**src/rtl/led_fade_pwm_pkg.sv**
```systemverilog
// Shared definitions for the LED fade/PWM stage: brightness width,
// PWM counter terminal value and the brightness level type.
package led_pkg;

   localparam int unsigned LVL_W   = 8;
   localparam int unsigned PWM_MAX = 254;

   typedef logic [LVL_W-1:0] level_t;

endpackage

```
**src/rtl/led_fade_pwm_if.sv**
```systemverilog
// Blinker-to-pad bundle: per-LED requests and brightness ceiling in,
// pad drive and ramp status out.
interface led_fade_pwm_if #(
   parameter int unsigned N_CH = 4
);
   import led_pkg::*;

   logic [N_CH-1:0] req;
   level_t          max_level;
   logic [N_CH-1:0] led_out;
   logic [N_CH-1:0] ramp_active;

   modport master (
      output req,
      output max_level,
      input  led_out,
      input  ramp_active
   );

   modport slave (
      input  req,
      input  max_level,
      output led_out,
      output ramp_active
   );

endinterface

```
**src/rtl/led_fade_pwm_channel.sv**
```systemverilog
// One LED channel: brightness level ramping toward its target, a duty
// latch refreshed only at PWM wrap, and the PWM compare.
module led_pwm_channel
   import led_pkg::*;
(
   input  logic   clk,
   input  logic   rst,
   input  logic   i_step_tick,
   input  logic   i_pwm_wrap,
   input  level_t i_pwm_cnt,
   input  logic   i_req,
   input  level_t i_max,
   output logic   o_on,
   output logic   o_ramp_active
);

   level_t r_level;
   level_t r_duty;
   level_t w_tgt;

   assign w_tgt = i_req ? i_max : '0;

   // Step the level one count toward the target; latch duty at period start.
   always_ff @(posedge clk) begin
      if (rst) begin
         r_level <= '0;
         r_duty  <= '0;
      end else begin
         if (i_step_tick) begin
            if (r_level < w_tgt) begin
               r_level <= r_level + level_t'(1);
            end else if (r_level > w_tgt) begin
               r_level <= r_level - level_t'(1);
            end
         end
         // Latches the pre-update level when a step lands on the wrap cycle.
         if (i_pwm_wrap) begin
            r_duty <= r_level;
         end
      end
   end

   assign o_on          = (i_pwm_cnt < r_duty);
   assign o_ramp_active = (r_level != w_tgt);

endmodule

```
**src/rtl/led_fade_pwm.sv**
```systemverilog
// LED fade PWM top: registers blinker requests and ceiling, generates the
// brightness step prescaler and shared 255-cycle PWM counter, and drives
// the pads with the selected polarity.
module led_fade_pwm
   import led_pkg::*;
#(
   parameter int unsigned N_CH       = 4,
   parameter int unsigned RAMP_DIV   = 52734,
   parameter bit          ACTIVE_LOW = 1'b1
) (
   input  logic           clk,
   input  logic           rst,
   led_fade_pwm_if.slave  bus
);

   localparam int unsigned PS_W = (RAMP_DIV > 1) ? $clog2(RAMP_DIV) : 1;

   logic [PS_W-1:0] r_ps;
   level_t          r_pwm_cnt;
   logic [N_CH-1:0] r_req_q;
   level_t          r_max_q;
   logic [N_CH-1:0] r_led_out;
   logic [N_CH-1:0] r_ramp_active;

   logic            w_step_tick;
   logic            w_pwm_wrap;
   logic [N_CH-1:0] w_on;
   logic [N_CH-1:0] w_ramp_active;

   assign w_step_tick = (r_ps == PS_W'(RAMP_DIV - 1));
   assign w_pwm_wrap  = (r_pwm_cnt == level_t'(PWM_MAX));

   // Input registers: all downstream logic sees only these copies.
   always_ff @(posedge clk) begin
      if (rst) begin
         r_req_q <= '0;
         r_max_q <= '0;
      end else begin
         r_req_q <= bus.req;
         r_max_q <= bus.max_level;
      end
   end

   // Brightness step prescaler, 0..RAMP_DIV-1.
   always_ff @(posedge clk) begin
      if (rst) begin
         r_ps <= '0;
      end else if (w_step_tick) begin
         r_ps <= '0;
      end else begin
         r_ps <= r_ps + PS_W'(1);
      end
   end

   // Shared PWM counter, 0..PWM_MAX.
   always_ff @(posedge clk) begin
      if (rst) begin
         r_pwm_cnt <= '0;
      end else if (w_pwm_wrap) begin
         r_pwm_cnt <= '0;
      end else begin
         r_pwm_cnt <= r_pwm_cnt + level_t'(1);
      end
   end

   for (genvar gi = 0; gi < N_CH; gi++) begin : g_ch
      led_pwm_channel u_ch (
         .clk           (clk),
         .rst           (rst),
         .i_step_tick   (w_step_tick),
         .i_pwm_wrap    (w_pwm_wrap),
         .i_pwm_cnt     (r_pwm_cnt),
         .i_req         (r_req_q[gi]),
         .i_max         (r_max_q),
         .o_on          (w_on[gi]),
         .o_ramp_active (w_ramp_active[gi])
      );
   end

   // Output registers: pad polarity applied here, reset leaves LEDs dark.
   always_ff @(posedge clk) begin
      if (rst) begin
         r_led_out     <= {N_CH{ACTIVE_LOW}};
         r_ramp_active <= '0;
      end else begin
         r_led_out     <= w_on ^ {N_CH{ACTIVE_LOW}};
         r_ramp_active <= w_ramp_active;
      end
   end

   assign bus.led_out     = r_led_out;
   assign bus.ramp_active = r_ramp_active;

endmodule

```
**src/flat_wrapper.sv**
```systemverilog
// flat-port wrapper written by rule: the top's interface ports become plain ports
module led_fade_pwm_flat import led_pkg::*;
#(
   parameter int unsigned N_CH       = 4,
   parameter int unsigned RAMP_DIV   = 52734,
   parameter bit          ACTIVE_LOW = 1'b1
)
  (clk, rst, bus_req, bus_max_level, bus_led_out, bus_ramp_active);
  led_fade_pwm_if #(.N_CH(N_CH)) bus_i ();
  input  logic clk;
  input  logic rst;
  input wire logic [$bits(bus_i.req)-1:0] bus_req;
  input wire logic [$bits(bus_i.max_level)-1:0] bus_max_level;
  output wire logic [$bits(bus_i.led_out)-1:0] bus_led_out;
  output wire logic [$bits(bus_i.ramp_active)-1:0] bus_ramp_active;
  assign bus_i.req = bus_req;
  assign bus_i.max_level = bus_max_level;
  assign bus_led_out = bus_i.led_out;
  assign bus_ramp_active = bus_i.ramp_active;
  led_fade_pwm #(.N_CH(N_CH), .RAMP_DIV(RAMP_DIV), .ACTIVE_LOW(ACTIVE_LOW)) u_core (.clk(clk), .rst(rst), .bus(bus_i));
endmodule
```
**config.mk**
```make
export PLATFORM = asap7
export DESIGN_NAME = led_fade_pwm_flat
export DESIGN_NICKNAME = d
export VERILOG_FILES = /design/src/rtl/led_fade_pwm_pkg.sv /design/src/rtl/led_fade_pwm_if.sv /design/src/rtl/led_fade_pwm_channel.sv /design/src/rtl/led_fade_pwm.sv /design/src/flat_wrapper.sv
export SDC_FILE = /design/constraint.sdc
export NUM_CORES = 1
export LEC_CHECK = 0
export ABC_AREA = 1
export BUFFER_PORTS_ARGS = -buffer_cell BUFx2_ASAP7_75t_R
export CORE_MARGIN = 1.2
export CORE_UTILIZATION = 45
export CORNER = BC
export DETAILED_ROUTE_END_ITERATION = 7
export HOLD_SLACK_MARGIN = 15.0
export REMOVE_ABC_BUFFERS = 1
export SLEW_MARGIN = 20
export SYNTH_ARGS = -nofsm -noshare
export SYNTH_HDL_FRONTEND = slang
export SYNTH_SLANG_ARGS = --single-unit
```
**constraint.sdc**
```tcl
# times in ps, capacitances in fF
create_clock -name clk -period 320 [get_ports clk]
set_input_delay 32 -clock clk [delete_from_list [all_inputs] [get_ports clk]]
set_output_delay 32 -clock clk [all_outputs]
set_load 3 [all_outputs]
```
# [After elaboration in Yosys (flattened, before gate mapping)]
# Index checks and enable logic that the tools add are counted.
[totals] inputBits=14 reg_bits=108 out_inout_bits=8
[classes] magnitude_cmp=12 n_addsub=10 eq_ne=6 n_bitwise=1 n_mux=12 n_reduce_logical=10
[ops] op="two-way mux 8 bit" n=12
[ops] op="< comparator 8 bit" n=8
[ops] op="adder 8 x 1 -> 8 bit, second input constant" n=5
[ops] op="greater-than comparator 8 bit" n=4
[ops] op="inequality test 8 bit" n=4
[ops] op="subtractor 8 x 1 -> 8 bit, second input constant" n=4
[ops] op="adder 16 x 1 -> 16 bit, second input constant" n=1
[ops] op="equality test 16 bit, second input constant" n=1
[ops] op="equality test 8 bit, second input constant" n=1
[ops] op="AND reduction 2 bit" n=4
[ops] op="nonzero test 2 bit" n=4
[ops] op="NOT 4 bit" n=1
[ops] op="OR reduction 2 bit" n=2

# [Depth between registers and ports, before layout]
# Gate-level depths: netlist of the first run.
[depth] depth_word=4 mapped_depth=15 mapped_depth_nobuf=15

# [Hierarchy]
# A second synthesis of the first run with hierarchy kept.
[hier_totals] hier_cells=992 hier_area_um2=120.241
[modules_own_cells] module="led_pwm_channel" area_per_inst_um2=22.570 instances=4 seq_area_each_um2=4.666 cells_per_inst=191
[modules_own_cells] module="led_fade_pwm" area_per_inst_um2=29.962 instances=1 seq_area_each_um2=12.830 cells_per_inst=228

# [Worst setup path before layout of the first run]
# OpenSTA, ideal clock, no wires.
[synth_timing] path_type="flip-flop to flip-flop" startpoint="register u_core.r_max_q[7]" endpoint="register u_core.g_ch[0].u_ch.r_level[4]" arrival_time_ps=257.5 setup_time_ps=15.1 stages_incl_launch_ff=13 slack_ps=47.4 cell_sequence="DFFHQNx1 NOR2x1 XOR2x2 NOR2x1 NAND2x1 INVx1 AOI21x1 FAx1 INVx1 NOR2x1 AO21x1 XOR2x2 OA21x2"
[synth_via] elab_chain_cells=4 word_cells_on_any_way=6
[synth_rtl] item="start, declared" line="led_fade_pwm.sv:21" source="level_t r_max_q;"
[synth_rtl] item="start signal, assigned" line="led_fade_pwm.sv:40" source="r_max_q <= bus.max_level;"
[synth_rtl] item="two-way mux 8 bit *" line="led_fade_pwm_channel.sv:21" source="assign w_tgt = i_req ? i_max : '0;"
[synth_rtl] item="< comparator 8 bit / greater-than comparator 8 bit (equally long branches)" line="led_fade_pwm_channel.sv:30, led_fade_pwm_channel.sv:32"
[synth_rtl] item="nonzero test 2 bit (no source line)"
[synth_rtl] item="AND reduction 2 bit (no source line)"
[synth_rtl] item="end signal, assigned" line="led_fade_pwm_channel.sv:31" source="r_level <= r_level + level_t'(1);"
[synth_rtl] item="end signal, assigned" line="led_fade_pwm_channel.sv:33" source="r_level <= r_level - level_t'(1);"
[synth_rtl] item="end, declared" line="led_fade_pwm_channel.sv:17" source="level_t r_level;"
# Mark *: on every way between the ends. The rest lies on a longest branch, timed or not.
# A chain may end at the register's enable or synchronous reset.

# [Worst setup path after layout of the first run]
[layout_timing] startpoint="register u_core.r_max_q[5]" endpoint="register u_core.g_ch[2].u_ch.r_level[7]"
[layout_via] elab_chain_cells=4 word_cells_on_any_way=6
[layout_rtl] item="two-way mux 8 bit *" line="led_fade_pwm_channel.sv:21"
[layout_rtl] item="< comparator 8 bit / greater-than comparator 8 bit (equally long branches)" line="led_fade_pwm_channel.sv:30, led_fade_pwm_channel.sv:32"
[layout_rtl] item="nonzero test 2 bit (no source line)"
[layout_rtl] item="AND reduction 2 bit (no source line)"
[layout_rtl] item="end signal, assigned" line="led_fade_pwm_channel.sv:31"
[layout_rtl] item="end signal, assigned" line="led_fade_pwm_channel.sv:33"
[layout_rtl] item="end, declared" line="led_fade_pwm_channel.sv:17"
# Marks and branches as above.

==> results of run 1 <==
-- worst max-delay path by stage --
stage | slack [ps] | cells past startpoint | start | endpoint
finish | 24 | 13 | u_core.r_max_q[5] | u_core.g_ch[2].u_ch.r_level[7]
floorplan | 7 | 13 | u_core.r_req_q[1] | u_core.g_ch[1].u_ch.r_level[6]
CTS | 25 | 13 | u_core.r_max_q[5] | u_core.g_ch[2].u_ch.r_level[7]
detailed placement | 28 | 11 | u_core.r_req_q[0] | u_core.g_ch[0].u_ch.r_level[5]
global route | 14 | 14 | u_core.r_req_q[2] | u_core.g_ch[2].u_ch.r_level[7]
global placement | 27 | 11 | u_core.r_req_q[0] | u_core.g_ch[0].u_ch.r_level[5]
-- synth_stat cells, types with 2 or more instances --
master | n | area share [%]
AND2x2_ASAP7_75t_R | 41 | 3.2
AND3x1_ASAP7_75t_R | 32 | 2.5
AND4x1_ASAP7_75t_R | 7 | 0.64
AND5x1_ASAP7_75t_R | 3 | 0.31
AO21x1_ASAP7_75t_R | 69 | 5.4
AO22x1_ASAP7_75t_R | 4 | 0.47
AOI21x1_ASAP7_75t_R | 55 | 5.8
AOI22x1_ASAP7_75t_R | 3 | 0.39
BUFx12f_ASAP7_75t_R | 2 | 0.47
BUFx2_ASAP7_75t_R | 25 | 1.6
BUFx6f_ASAP7_75t_R | 4 | 0.52
DFFHQNx1_ASAP7_75t_R | 108 | 28
FAx1_ASAP7_75t_R | 4 | 0.73
INVx1_ASAP7_75t_R | 156 | 6.1
INVx2_ASAP7_75t_R | 2 | 0.10
MAJx2_ASAP7_75t_R | 5 | 0.59
NAND2x1_ASAP7_75t_R | 67 | 5.3
NAND2x2_ASAP7_75t_R | 4 | 0.52
NAND3x1_ASAP7_75t_R | 5 | 0.72
NOR2x1_ASAP7_75t_R | 70 | 5.5
NOR2x2_ASAP7_75t_R | 15 | 2.0
NOR3x1_ASAP7_75t_R | 15 | 2.2
OA21x2_ASAP7_75t_R | 95 | 8.7
OA22x2_ASAP7_75t_R | 4 | 0.52
OAI21x1_ASAP7_75t_R | 41 | 4.3
OAI22x1_ASAP7_75t_R | 5 | 0.65
OR2x2_ASAP7_75t_R | 4 | 0.31
OR3x1_ASAP7_75t_R | 2 | 0.16
OR5x1_ASAP7_75t_R | 4 | 0.42
XOR2x1_ASAP7_75t_R | 7 | 1.1
XOR2x2_ASAP7_75t_R | 70 | 10
-- through the flow --
stage | cell area [um^2] | cells | hold slack (ps) | util (%) | power [mW]
4_1_cts | 121 | 1110 | 18.4 | 50.0 | 1.06
6_report | 121 | 1110 | 16.5 | 50.0 | 1.06
5_1_grt | 121 | 1110 | 16.2 | 50.0 | 1.09
3_5_place_dp | 115 | 1057 | 38.4 | 47.9 | 0.729
3_3_place_gp | 115 | 1057 | 38.2 | 47.9 | 0.729
2_1_floorplan | 108 | 900 | 26.7 | - | 0.702
-- cell families (layout without fill, tap and decap cells) --
logic type / count (synthesis) / after routing / synth area share, %
AOI/OAI and AO/OA: 278 / 278 / 26.5
xor gates and xnor gates: 78 / 78 / 11.3
adders and majority gates: 9 / 9 / 1.32
buffers and inverters: 189 / 254 / 8.86
DFF: 108 / 108 / 28.3
and+or+nand+nor: 269 / 269 / 23.7
-- tightest hold or removal path, delay by kind of cell --
kind	cells	cell delay [ps]
AOI/OAI and AO/OA	1	10
buffers and inverters	2	37
-- placed cells by master (no fill, tap or decap), types with 2 or more instances in the layout --
cell	Yosys	routed
OR3x1_ASAP7_75t_R	2	2
XOR2x1_ASAP7_75t_R	7	7
AO22x1_ASAP7_75t_R	4	4
OR2x2_ASAP7_75t_R	4	4
INVx2_ASAP7_75t_R	2	2
MAJx2_ASAP7_75t_R	5	5
BUFx2_ASAP7_75t_R	25	58
DFFHQNx1_ASAP7_75t_R	108	108
NOR3x1_ASAP7_75t_R	15	15
AND4x1_ASAP7_75t_R	7	7
AND2x2_ASAP7_75t_R	41	41
AOI21x1_ASAP7_75t_R	55	55
NAND2x2_ASAP7_75t_R	4	4
OR5x1_ASAP7_75t_R	4	4
OA22x2_ASAP7_75t_R	4	4
AND5x1_ASAP7_75t_R	3	3
OA21x2_ASAP7_75t_R	95	95
NOR2x1_ASAP7_75t_R	70	70
BUFx4_ASAP7_75t_R	0	9
INVx6_ASAP7_75t_R	0	2
FAx1_ASAP7_75t_R	4	4
NAND3x1_ASAP7_75t_R	5	5
OAI21x1_ASAP7_75t_R	41	41
AND3x1_ASAP7_75t_R	32	32
AO21x1_ASAP7_75t_R	69	69
INVx1_ASAP7_75t_R	156	156
XOR2x2_ASAP7_75t_R	70	70
AOI22x1_ASAP7_75t_R	3	3
NOR2x2_ASAP7_75t_R	15	15
BUFx3_ASAP7_75t_R	0	21
OAI22x1_ASAP7_75t_R	5	5
NAND2x1_ASAP7_75t_R	67	67
-- sequential cells by signal, summed over array words and instances (netlist names) --
register                  count
u_core.g_ch.u_ch.r_level     32
u_core.r_max_q                8
u_core.r_req_q                4
u_core.g_ch.u_ch.r_duty      32
u_core.bus.led_out            4
u_core.r_pwm_cnt              8
u_core.bus.ramp_active        4
u_core.r_ps                  16
-- where the power goes --
part / switching [mW] / leakage, nW / internal [mW]
Combinational: 0.103 / 65.9 / 0.0914
Clock: 0.208 / 1.76 / 0.130
Sequential: 0.0115 / 17.5 / 0.511
Total: 0.322 / 85.2 / 0.733
-- area by class of cell --
class / instances / share of cell area, %
multi-input cells: 634 / 58.1
flip-flops and latches: 108 / 26.1
inverters: 158 / 5.76
repair buffers: 80 / 5.15
well taps: 114 / 2.76
clock buffers: 10 / 1.12
clock inverters: 6 / 0.956
-- routing by layer --
layer  share of wire [%]  up-vias
M7                     0        -
M6                     0        0
M5                   1.4        0
M4                   3.9       21
M3                    46      188
M2                    48     4150
M1                     -     3097
==> results.sh, run 1 <==
export IMPL_synth_top_flop_cell="DFFHQNx1_ASAP7_75t_R"
export IMPL_fillCellCount=1300
export IMPL_antenna_cells=0
export IMPL_setup_viol_count_final=0
export IMPL_crit_path_cell_chain="NOR2x1 > NAND2x1 > NAND2x1 > NOR2x1 > NAND2x2 > OAI21x1 > XOR2x2 > NAND2x1 > OAI21x1 > INVx1 > AOI21x1 > OAI21x1 > AOI21x1"
export IMPL_seq_area_um2=31.5
export IMPL_coreArea_um2=241
export IMPL_status="finished, final reports clean"
export IMPL_slowest_stage="DFFHQNx1_ASAP7_75t_R"
export IMPL_setup_repair_after_global_routing_missed_its_margin="no"
export IMPL_final_layout_net_count=1009
export IMPL_min_path_type="primary input to flop"
export IMPL_final_hold_viol_count=0
export IMPL_worstHoldStart="rst"
export IMPL_endpoint_kind="flop"
export IMPL_buffer_ports_inserted=21
export IMPL_timing_critical_path_max_delay_family="simple AND/OR/NAND/NOR gates"
export IMPL_globalRouteOverflowTotal=0
export IMPL_wirelength_um=2080
export IMPL_global_route_usage_total_pct=7.94
export IMPL_cts_setup_buffers=0
export IMPL_crit_fanout=12
export IMPL_dr_pass1_iters=3
export IMPL_hold_path_depth=3
export IMPL_post_place_setup_slack_ps=28.2
export IMPL_min_delay_worst_endpoint="u_core.g_ch[3].u_ch.r_level[7]"
export IMPL_floorplan_rows=57
export IMPL_maxClockFrequency_mhz=3380
export IMPL_r2r_worst_path_cells=13
export IMPL_cts_sink_count=108
export IMPL_worstSetupPathType="flop to flop"
export IMPL_grt_pass1_vias=6822
export IMPL_finalWorstSetupSlack_ps=24.0
export IMPL_netlist_area_um2=111
export IMPL_wirelength_m2_um=1010
export IMPL_route_detailed_drc=0
export IMPL_finClkSkew_ps=5.15
export IMPL_start_kind="flop"
export IMPL_leakagePower_nw=85.2
export IMPL_tritoncts="done"
export IMPL_dieHeight_um=18.1
export IMPL_ios=22
export IMPL_antenna_left=0
export IMPL_grt_busiest_layer="M2"
export IMPL_cts_path_max_buffers=2
export IMPL_m4_length_um=81
export IMPL_initial_core_util_pct=46.2
export IMPL_die_width_um=18.1
export IMPL_m3_layer_usage_reported_by_global_route_pct=15.3
export IMPL_worst_endpoint_arrival_ps=335
export IMPL_dr_first_iter_drc_count=106
export IMPL_share_of_synthesized_flip_flops_with_an_asynchronous_set_or_reset_pct=0
export IMPL_synth_seq_area_share_pct=28.3
export IMPL_synthCells=931
export IMPL_grtUsagem4_pct=1.18
export IMPL_via_count=7456
export IMPL_post_cts_resized=0
export IMPL_multi_input_comb_area_um2=70.1
export IMPL_vdd_ir_drop_max_mv=2.66
export IMPL_ctsHoldBuffers=37
export IMPL_fin_setup_tns_ps=0
export IMPL_worstReg2RegEnd="u_core.g_ch[2].u_ch.r_level[7]"
export IMPL_timing_worst_slew_pin_value_ps=90.7
export IMPL_grt_max_degree=33
export IMPL_drive_above_1_share_pct=33.9
export IMPL_m3_wl_um=963
export IMPL_cts_htree_levels=3
export IMPL_r2r_setup_slack_ps=24
export IMPL_cp_num_buf_inv=1
export IMPL_pwr_density_cell_nw_per_um2=8760
export IMPL_dp_hpwl_um=1580
export IMPL_master_cell_of_the_clock_root_buffer="BUFx4_ASAP7_75t_R"
export IMPL_postSynthAreaPerCell_um2=0.120
export IMPL_postSynthRegisterBits=108
export IMPL_cap_violations=0
export IMPL_synth_distinct_cells=34
export IMPL_timing_critical_path_required_ps=359
export IMPL_route_detailed_vias_per_inst=6.72
export IMPL_slew_limit_headroom_pct=71.6
export IMPL_cts_buffers=9
export IMPL_globalplace_congestion=0.577
export IMPL_clk_latency_ps=54
export IMPL_wire_length_of_the_first_global_routing_pass_um=3390
export IMPL_clkSlewWorstSetupHoldPaths_ps=27
export IMPL_critical_path_max_stage_delay_ps=64
export IMPL_area_growth_synth_to_final_pct=8.18
export IMPL_worstReg2RegStart="u_core.r_max_q[5]"
export IMPL_post_route_period_util_pct=92.5
export IMPL_grt_util_m2_pct=20.6
export IMPL_timing_final_max_slew_violations=0
export IMPL_min_period_ps=296
export IMPL_drt_wirelength_per_cell_um=1.87
export IMPL_area_of_the_die_um2=329
export IMPL_synth_warnings=1
(Power assumes the default switching activity.)
==> run 2, diff against run 1 <==
--- a/config.mk
+++ b/config.mk
@@ -12,6 +12,7 @@
 export CORNER = BC
 export DETAILED_ROUTE_END_ITERATION = 7
 export HOLD_SLACK_MARGIN = 15.0
+export PLACE_DENSITY = 0.73
 export REMOVE_ABC_BUFFERS = 1
 export SLEW_MARGIN = 20
 export SYNTH_ARGS = -nofsm -noshare
==> constraint.sdc (replaced) <==
# times in ps, capacitances in fF
create_clock -name clk -period 320 [get_ports clk]
set_input_delay 32 -clock clk [delete_from_list [all_inputs] [get_ports clk]]
set_output_delay 32 -clock clk [all_outputs]
set_load 10 [all_outputs]
==> results.sh, run 2 (synthesis gave the netlist of run 1 again) <==
export IMPL_critPathLaunch="u_core.r_req_q[2]"
export IMPL_leakagePower_nw=84.7
export IMPL_worstReg2RegEnd="u_core.g_ch[2].u_ch.r_level[7]"
export IMPL_min_path_type="primary input to flop"
export IMPL_die_width_um=18.1
export IMPL_globalplace_congestion=0.543
export IMPL_endpoint_kind="flop"
export IMPL_timing_worst_slew_pin_value_ps=84.3
export IMPL_share_clk_of_total_power_pct=31.9
export IMPL_ctsHoldBuffers=37
export IMPL_switching_power_uw=328
export IMPL_route_detailed_vias_per_inst=6.76
export IMPL_slew_limit_headroom_pct=73.6
export IMPL_setup_repair_after_global_routing_missed_its_margin="no"
export IMPL_clk_latency_ps=52
export IMPL_initial_core_util_pct=46.2
export IMPL_ios=22
export IMPL_coreArea_um2=241
export IMPL_cap_violations=0
export IMPL_area_growth_synth_to_final_pct=7.55
export IMPL_cts_sink_count=108
export IMPL_antenna_cells=0
export IMPL_buffer_ports_inserted=21
export IMPL_grt_pass1_vias=6927
export IMPL_cts_setup_buffers=0
export IMPL_post_route_period_util_pct=95.3
export IMPL_via_count=7478
export IMPL_p_int_uw=733
export IMPL_status="finished, final reports clean"
export IMPL_global_route_usage_total_pct=7.83
export IMPL_grt_max_degree=33
export IMPL_worstSetupPathDepth=13
export IMPL_dr_first_iter_drc_count=115
export IMPL_area_of_the_die_um2=329
export IMPL_power_total_mw=1.06
export IMPL_cp_num_buf_inv=1
export IMPL_final_common_cell="INVx1_ASAP7_75t_R"
export IMPL_fin_setup_tns_ps=0
export IMPL_dp_hpwl_um=1530
export IMPL_setup_viol_count_final=0
export IMPL_worst_endpoint_arrival_ps=345
export IMPL_finClkSkew_ps=3.86
export IMPL_cts_buffers=9
export IMPL_clkSlewWorstSetupHoldPaths_ps=26
export IMPL_route_detailed_drc=0
export IMPL_drive_above_1_share_pct=33.7
export IMPL_timing_critical_path_required_ps=360
export IMPL_final_hold_viol_count=0
export IMPL_worstSetupPathType="flop to flop"
export IMPL_worstReg2RegStart="u_core.r_req_q[2]"
export IMPL_power_frac_seq_pct=49.4
export IMPL_antenna_left=0
export IMPL_cts_path_max_buffers=2
export IMPL_crit_fanout=12
export IMPL_maxClockFrequency_mhz=3280
export IMPL_timing_critical_path_max_delay_family="simple AND/OR/NAND/NOR gates"
export IMPL_globalRouteOverflowTotal=0
export IMPL_crit_path_cell_chain="NOR2x1 > NAND2x1 > NAND2x1 > NOR2x1 > NAND2x2 > OAI21x1 > XOR2x2 > NAND2x1 > OAI21x1 > INVx1 > AOI21x1 > OAI21x1 > AOI21x1"
export IMPL_combinationalPowerShare_pct=18.7
export IMPL_drt_wirelength_per_cell_um=1.85
export IMPL_dieHeight_um=18.1
export IMPL_floorplan_rows=57
export IMPL_wirelength_um=2050
export IMPL_slowest_stage="DFFHQNx1_ASAP7_75t_R"
export IMPL_critical_path_max_stage_delay_ps=69
export IMPL_tritoncts="done"
export IMPL_r2r_worst_path_cells=13
export IMPL_r2r_setup_slack_ps=15
export IMPL_min_period_ps=305
export IMPL_pwr_density_cell_nw_per_um2=8850
export IMPL_wire_length_of_the_first_global_routing_pass_um=3360
export IMPL_most_common_layout_cells="156 x INVx1_ASAP7_75t_R, 108 x DFFHQNx1_ASAP7_75t_R, 95 x OA21x2_ASAP7_75t_R, 70 x NOR2x1_ASAP7_75t_R, 70 x XOR2x2_ASAP7_75t_R"
export IMPL_cts_htree_levels=3
export IMPL_timing_final_max_slew_violations=0
export IMPL_post_cts_resized=0
export IMPL_power_share_switching_pct=30.9
export IMPL_master_cell_of_the_clock_root_buffer="BUFx4_ASAP7_75t_R"
export IMPL_dr_pass1_iters=4
export IMPL_final_layout_net_count=1005
export IMPL_endpoint="u_core.g_ch[2].u_ch.r_level[7]"
export IMPL_start_kind="flop"
export IMPL_layout_top_registers="u_core.g_ch.u_ch.r_duty x32, u_core.g_ch.u_ch.r_level x32, u_core.r_ps x16"
export IMPL_vdd_ir_drop_max_mv=3.18
-- run 2: cell types whose count changed in the layout (fill, tap and decap cells not counted) --
cell	delta
BUFx3_ASAP7_75t_R	-5
BUFx6f_ASAP7_75t_R	+1
INVx8_ASAP7_75t_R	+1
CKINVDCx6p67_ASAP7_75t_R	-1
INVx6_ASAP7_75t_R	+1
CKINVDCx5p33_ASAP7_75t_R	-1
-- run 2: layer usage --
layer,share of wire [%],global-route usage (%),wire length (um)
M2,44,19.3,892
M3,49,15.8,1000
M4,6.1,1.29,125
M5,1.3,1.52,27
M6,0,0,0
M7,0,0,0
-- run 2: worst min-delay path, stage by stage --
cell	delay [ps]
BUFx2_ASAP7_75t_R	10
BUFx2_ASAP7_75t_R	30
AOI21x1_ASAP7_75t_R	11
-- run 2: how the worst min path moves through the flow --
stage,slack [ps],start,end,cells past startpoint
detailed placement,39,u_core.g_ch[1].u_ch.r_duty[6],u_core.g_ch[1].u_ch.r_duty[6],1
CTS,21,rst,u_core.g_ch[3].u_ch.r_level[7],3
finish,20,rst,u_core.g_ch[3].u_ch.r_level[7],3
global placement,38,u_core.g_ch[1].u_ch.r_duty[3],u_core.g_ch[1].u_ch.r_duty[3],1
global route,21,rst,u_core.g_ch[3].u_ch.r_level[7],3
floorplan,27,rst,u_core.g_ch[0].u_ch.r_level[7],1
-- run 2: area by class of cell --
type	count	area, um^2
sequential	108	31.5
clock buffer	10	1.36
inverter	158	6.94
tap	114	3.32
fill	1281	121
multi-input combinational	634	70.1
clock inverter	6	0.744
timing repair buffer	76	5.92
-- run 2: metrics by stage --
stage	cells	cell area (um^2)	util, %	worst slack, ps	hold slack (ps)
global route	1106	120	49.7	1.61	20.9
global placement	1053	115	47.7	22.0	37.9
finish	1106	120	49.7	15.1	19.9
CTS	1106	120	49.7	15.4	20.8
floorplan	900	108	-	7.07	26.7
detailed placement	1053	115	47.7	19.4	38.6
-- run 2: power groups by stage --
stage | logic [mW] | clock network [mW] | registers, mW
finish | 0.199 | 0.338 | 0.524
floorplan | 0.160 | 0 | 0.547
CTS | 0.199 | 0.342 | 0.523
detailed placement | 0.189 | 0 | 0.544
global route | 0.208 | 0.354 | 0.524
global placement | 0.188 | 0 | 0.544
